==> src/rtl/sadd_seq_ctrl_pkg.sv <==
// Shared definitions for the bit-serial adder sequencer: state encodings and default width.
package sadd_seq_ctrl_pkg;

    typedef enum logic [1:0] {
        ST_IDLE = 2'd0,
        ST_RUN  = 2'd1,
        ST_DONE = 2'd2
    } state_t;

    localparam int W_DEFAULT = 4;

endpackage

==> src/rtl/sadd_seq_ctrl_fa.sv <==
// Combinational 1-bit full adder cell used by the serial add datapath.
module sadd_fa (
    input  logic a,
    input  logic b,
    input  logic ci,
    output logic s,
    output logic co
);

    assign s  = a ^ b ^ ci;
    assign co = (a & b) | (a & ci) | (b & ci);

endmodule

==> src/rtl/sadd_seq_ctrl.sv <==
// Sequencer feeding two W-bit operands LSB-first through one full-adder cell.
//   state   | meaning
//   ST_IDLE | waiting for start; ready=1
//   ST_RUN  | one operand bit per clock through the adder; busy=1
//   ST_DONE | one-cycle done pulse; sum/cout valid
module sadd_seq_ctrl
    import sadd_seq_ctrl_pkg::*;
#(
    parameter int W = W_DEFAULT
) (
    input  logic         clk,
    input  logic         rst,
    input  logic         start,
    input  logic [W-1:0] a,
    input  logic [W-1:0] b,
    input  logic         cin,
    input  logic         abort,
    output logic         ready,
    output logic         busy,
    output logic         done,
    output logic [W-1:0] sum,
    output logic         cout,
    output logic         s_bit
);

    localparam int            CW   = $clog2(W) + 1;
    localparam logic [CW-1:0] LAST = CW'(W - 1);

    state_t        state;
    logic [W-1:0]  a_sh;
    logic [W-1:0]  b_sh;
    logic [W-1:0]  sum_r;
    logic [CW-1:0] count;
    logic          carry;
    logic          cout_r;
    logic          fa_s;
    logic          fa_co;

    sadd_fa u_fa (
        .a  (a_sh[0]),
        .b  (b_sh[0]),
        .ci (carry),
        .s  (fa_s),
        .co (fa_co)
    );

    always_ff @(posedge clk or posedge rst) begin
        if (rst) begin
            state  <= ST_IDLE;
            a_sh   <= '0;
            b_sh   <= '0;
            sum_r  <= '0;
            count  <= '0;
            carry  <= 1'b0;
            cout_r <= 1'b0;
        end else if (abort) begin
            state  <= ST_IDLE;
            sum_r  <= '0;
            cout_r <= 1'b0;
            carry  <= 1'b0;
            count  <= '0;
        end else begin
            case (state)
                ST_IDLE: begin
                    if (start) begin
                        a_sh   <= a;
                        b_sh   <= b;
                        carry  <= cin;
                        count  <= '0;
                        sum_r  <= '0;
                        cout_r <= 1'b0;
                        state  <= ST_RUN;
                    end
                end
                ST_RUN: begin
                    carry <= fa_co;
                    a_sh  <= a_sh >> 1;
                    b_sh  <= b_sh >> 1;
                    sum_r <= {fa_s, sum_r[W-1:1]};
                    count <= count + 1'b1;
                    // final bit: capture carry-out so it is valid alongside done
                    if (count == LAST) begin
                        cout_r <= fa_co;
                        state  <= ST_DONE;
                    end
                end
                ST_DONE: state <= ST_IDLE;
                default: state <= ST_IDLE;
            endcase
        end
    end

    assign ready = (state == ST_IDLE);
    assign busy  = (state == ST_RUN);
    assign done  = (state == ST_DONE);
    assign sum   = sum_r;
    assign cout  = cout_r;
    assign s_bit = (state == ST_RUN) & fa_s;

endmodule
==> config.mk <==
export PLATFORM = asap7
export DESIGN_NAME = sadd_seq_ctrl
export DESIGN_NICKNAME = d
export VERILOG_FILES = /design/src/rtl/sadd_seq_ctrl_pkg.sv /design/src/rtl/sadd_seq_ctrl_fa.sv /design/src/rtl/sadd_seq_ctrl.sv
export SDC_FILE = /design/constraint.sdc
export NUM_CORES = 1
export LEC_CHECK = 0
export BUFFER_PORTS_ARGS = -buffer_cell BUFx2_ASAP7_75t_R
export CORE_ASPECT_RATIO = 1.1
export CORE_MARGIN = 1
export CORE_UTILIZATION = 36
export CORNER = TC
export DETAILED_ROUTE_END_ITERATION = 8
export PLACE_DENSITY_LB_ADDON = 0.05
export REMOVE_ABC_BUFFERS = 1
export SLEW_MARGIN = 20
export SYNTH_ARGS = -nofsm -noshare
export SYNTH_HDL_FRONTEND = slang
export SYNTH_HIERARCHICAL = 1
export SYNTH_MINIMUM_KEEP_SIZE = 0
export SYNTH_SLANG_ARGS = --single-unit
==> constraint.sdc <==
# times in ps, capacitances in fF
create_clock -name clk -period 260 [get_ports clk]
set_input_delay 52 -clock clk [delete_from_list [all_inputs] [get_ports clk]]
set_output_delay 52 -clock clk [all_outputs]
set_load 1 [all_outputs]
# Word-level counts from Yosys, hierarchy flattened

Cells that the tools add are included.

Register bits after elaboration: 19
Input bits: 13
Output and inout bits: 9
Word-level logic and storage cells: 51

$add $sub $neg: 1
Eq/ne operators: 6
Muxes and demuxes: 21
Bitwise logic cells: 9
Reductions and logical operators: 7

Operators by type and width:

| cell                                           | count |
|---|---|
| one-hot mux 4 bit (2 select lines)             | 3 |
| 2-to-1 mux 4 bit                               | 4 |
| 2-to-1 mux 2 bit                               | 3 |
| 2-to-1 mux 3 bit                               | 2 |
| one-hot mux 3 bit (2 select lines)             | 1 |
| AND reduction 3 bit                            | 2 |
| 2-to-1 mux 1 bit                               | 5 |
| AND 1 bit                                      | 4 |
| one-hot mux 1 bit (2 select lines)             | 2 |
| one-hot mux 2 bit (2 select lines)             | 1 |
| AND reduction 2 bit                            | 2 |
| adder 3 x 1 -> 3 bit (second input constant)   | 1 |
| == test 3 x 2 -> 1 bit (second input constant) | 1 |
| != test 3 x 2 -> 1 bit (second input constant) | 1 |
| != test 3 bit (second input constant)          | 1 |
| nonzero test 3 bit                             | 1 |
| == test 2 x 1 -> 1 bit (second input constant) | 1 |
| == test 2 bit (second input constant)          | 1 |
| zero test 2 bit                                | 1 |
| != test 2 bit (second input constant)          | 1 |
| bitwise OR 1 bit                               | 2 |
| nonzero test 2 bit                             | 1 |
| XOR 1 bit                                      | 2 |
| NOT 1 bit                                      | 1 |

# Logic depth before layout (Yosys ltp)

Depth after elaboration: 6
Mapped depth: 6
Gate-level depth less buffers: 6

# Cells and area by module

Netlist, hierarchy kept.

By module, submodules not included:

| module        | times used | cells each | area an instance (um^2) | sequential area each (um^2) |
|---|---|---|---|---|
| sadd_seq_ctrl | 1          | 100        | 14.638                  | 7.203 |
| sadd_fa       | 1          | 3          | 0.350                   | 0.000 |

# Least setup slack after synthesis

No wires, ideal clock.

Path type: reg2out
Start point: register b_sh[0]
End point: output port s_bit
Arrival: 179.9 ps
Data required time: 208.0 ps
Setup slack: 28.1 ps
Stages on the path, launching flop included: 5
Path buffers: 0
Cell sequence: DFFASRHQNx1 -> INVx1 -> FAx1 -> INVx3 -> AND3x1

Longest elaborated chain between the ends: 3

Ends and longest elaborated chain:

| item                    | line                   | RTL |
|---|---|---|
| start, declared         | sadd_seq_ctrl.sv:31    | `logic [W-1:0] b_sh;` |
| start signal, assigned  | sadd_seq_ctrl.sv:78    | `b_sh <= b_sh >> 1;` |
| XOR 1 bit (2 in series) | sadd_seq_ctrl_fa.sv:10 | `assign s = a ^ b ^ ci;` |
| net fa_s                | sadd_seq_ctrl.sv:36    | `logic fa_s;` |
| AND 1 bit               | sadd_seq_ctrl.sv:98    | `assign s_bit = (state == ST_RUN) & fa_s;` |
| end, declared           | sadd_seq_ctrl.sv:23    | `output logic s_bit` |

The timed path passes the listed nets, and every way through them passes these cells.

# Worst setup path after layout

Start point: register a_sh[0]
End point: output port s_bit

Longest elaborated chain between the ends: 3

Ends and longest elaborated chain:

| item                    | line                   | RTL |
|---|---|---|
| start, declared         | sadd_seq_ctrl.sv:30    | `logic [W-1:0] a_sh;` |
| start signal, assigned  | sadd_seq_ctrl.sv:77    | `a_sh <= a_sh >> 1;` |
| XOR 1 bit (2 in series) | sadd_seq_ctrl_fa.sv:10 |  |
| net fa_s                | sadd_seq_ctrl.sv:36    |  |
| AND 1 bit               | sadd_seq_ctrl.sv:98    |  |

The timed path passes the listed nets, and every way through them passes these cells.

==> flow_summary.ini <==
[outcome]
status = finished, violations left
violations = negative setup slack

[worst_hold_path]
min_from = a[3]
hp-class = input pin to flop

[timing]
drv_slew = 0
post-route-min-period_ps = 303.4
finalSetupViolations = 1
worst_pin_slew_ps = 162.8
hold_viol_final = 0
clock.fmax_ghz = 3.296
hold_ws_ps = 35.45
slew_headroom_pct = 49.13
timing.final.ws_setup_ps = -43.40
rsz0062_at_grt = true
fin_skew_ps = 3.911
finalCritPeriodShare_pct = 116.7

[logic_synthesis]
yosys_most_used_dff = DFFASRHQNx1
synth.avg_cell_area_um2 = 0.1455
yosysSeqAreaShare_pct = 48.05
synth-seq-cells = 19
synth_area_leader_cell = DFFASRHQNx1
syn_inst = 103
synth_common_cells = 19 x DFFASRHQNx1, 19 x INVx1, 8 x OA211x2
synthDistinctLibCells = 29
synth_warnings = 33
ys_top_cells_by_area = DFFASRHQNx1 48%, OA211x2 6.2%, INVx1 5.5%, AOI21x1 4.7%, OR3x1 4.1%
async_flop_share_pct = 100.0
synth_top_area_share_pct = 48.05
syn_area_um2 = 14.99

[grt]
track_usage_pct = 5.395
grt_pass1_wl_um = 480
grt_pass1_vias = 1024
grt_max_degree = 20
grt-ovfl-total = 0

[detailed_routing]
drtIter0Drc = 16
routed-via-count = 1076
drcViolationCount = 0
m3WireLength_um = 140
wl_m2_um = 121
drt-pass1-iter-count = 2
ant_nets = 0
post_drt_wl_per_cell_um = 1.500
drt_wl_total_um = 297
top_layer_used = M5
viasPerCell = 5.434
dr_wl_m4_um = 17

[placed_design]
numPortBuffers = 21
gp_congestion = 0.4822
post-place-ws_ps = 9.686
postPlaceCellArea_um2 = 18.49
dp_hpwl_um = 220.9
dp.cells = 190

[setup_path]
critPathLaunch = a_sh[0]
worst-path-max-fanout = 2
arrival_ps = 251
crit_chain = INVx1 > FAx1 > INVx3 > AND3x1 > BUFx3
end_kind = output pin
max_stage_delay_ps = 66
start_kind = flop
crit_type = flop to output pin
required_ps = 208
crit_family = flip-flops
reg2reg_from = state[1]
cp_slowest_cell = DFFASRHQNx1
crit_buf_inv = 3

[run]
maxCapViolations = 0

[final_layout]
syn_to_final_growth_pct = 27.82
fillers = 223
drive_gt1_share_pct = 39.33
fin_cells = 198
regArea_um2 = 7.203
diodes = 0
nNetsFinal = 165
multi_input_area_um2 = 5.934
final_cell_area_um2 = 19.16

[die]
die_w_um = 8.152
ios = 22
core_um2 = 39.54
row_count = 24
die_y_um = 8.767
die_area_um2 = 71.47
initial_core_util_pct = 37.90

[pwr]
power_density_mw_per_mm2 = 8735
ir_drop_mv = 1.604
leakage_uw = 0.01266
p_total_uw = 167.4

[clocking]
path_clk_slew_ps = 33
ctsLongestPathBuffers = 2
cts-htree-levels = 1
cts_tree = done
cts.sinks = 19
hold_buffers = 0
numCtsBuffers = 3
clock_latency_ps = 46
clockRootBuffer = BUFx2
==> sequential cells by signal, summed over array words and instances, names as in the netlist <==
| register | count |
|---|---|
| a_sh | 4 |
| b_sh | 4 |
| carry | 1 |
| count | 3 |
| cout | 1 |
| state | 2 |
| sum | 4 |
==> cell usage in the layout, fill, tap and decap left out, types with 6 or more instances in the layout <==
cell type | synthesis | final
BUFx2 | 1 | 24
BUFx3 | 1 | 9
OA211x2 | 8 | 8
AOI21x1 | 6 | 6
OR3x1 | 7 | 7
INVx1 | 19 | 18
TIEHIx1 | 1 | 19
DFFASRHQNx1 | 19 | 19
==> layer usage <==
metal / vias up / global-route usage (%)
M7: - / 0
M4: 17 / 1.735
M3: 45 / 10.34
M1: 419 / -
M2: 595 / 11.73
M6: 0 / 0
M5: 0 / 2.657
==> layout make-up <==
type | instances | area share (%)
Tie cell | 19 | 4.338
Clock buffer | 4 | 1.522
Tap cell | 48 | 7.306
Inverter | 24 | 6.545
Multi-Input combinational cell | 55 | 30.97
Timing Repair Buffer | 29 | 11.72
Sequential cell | 19 | 37.60
==> where the power goes <==
part           internal [µW]  switching [µW]
combinational           23.5            26.8
sequential              69.9            5.30
clock                   15.7            26.1
total                    109            58.2
==> tightest hold or removal path, stage by stage <==
cell and delay (ps):
BUFx2 15, AND4x1 16, AO21x1 17
==> path summary, 6_finish.rpt <==
check / endpoint / slack, ps / cells after the start
hold / removal: a_sh[3] / 35 / 3
setup / recovery: s_bit / -43 / 5
hold reg to reg: a_sh[2] / 56 / 1
max in group asynchronous: b_sh[0] / 190 / 2
setup reg to reg: cout / 37 / 5
min in group asynchronous: b_sh[3] / 41 / 2
==> timing repair <==
item	CTS	global route
endpoints found under the hold margin	0	0
setup buffers	1	3
pin swaps	1	1
resized for setup	1	1
setup endpoints to repair	3	3
==> logic make-up (layout without fill, tap and decap cells) <==
logic type,count (synthesis),after routing,synth area share [%]
compound gates,30,30,22.96
fa+ha+maj,1,1,1.362
buf+inv,28,57,12.06
flops,19,19,48.05
other cells,1,19,0.2918
simple gates,24,24,15.27
==> per-stage QoR <==
step / TNS [ps] / utilization [%]
2_1_floorplan: 0 / -
3_3_place_gp: 0 / 46.76
3_5_place_dp: 0 / 46.76
4_1_cts: -46.80 / 47.75
5_1_grt: -55.04 / 48.45
6_report: -43.40 / 48.45
(Power assumes the default switching activity.)
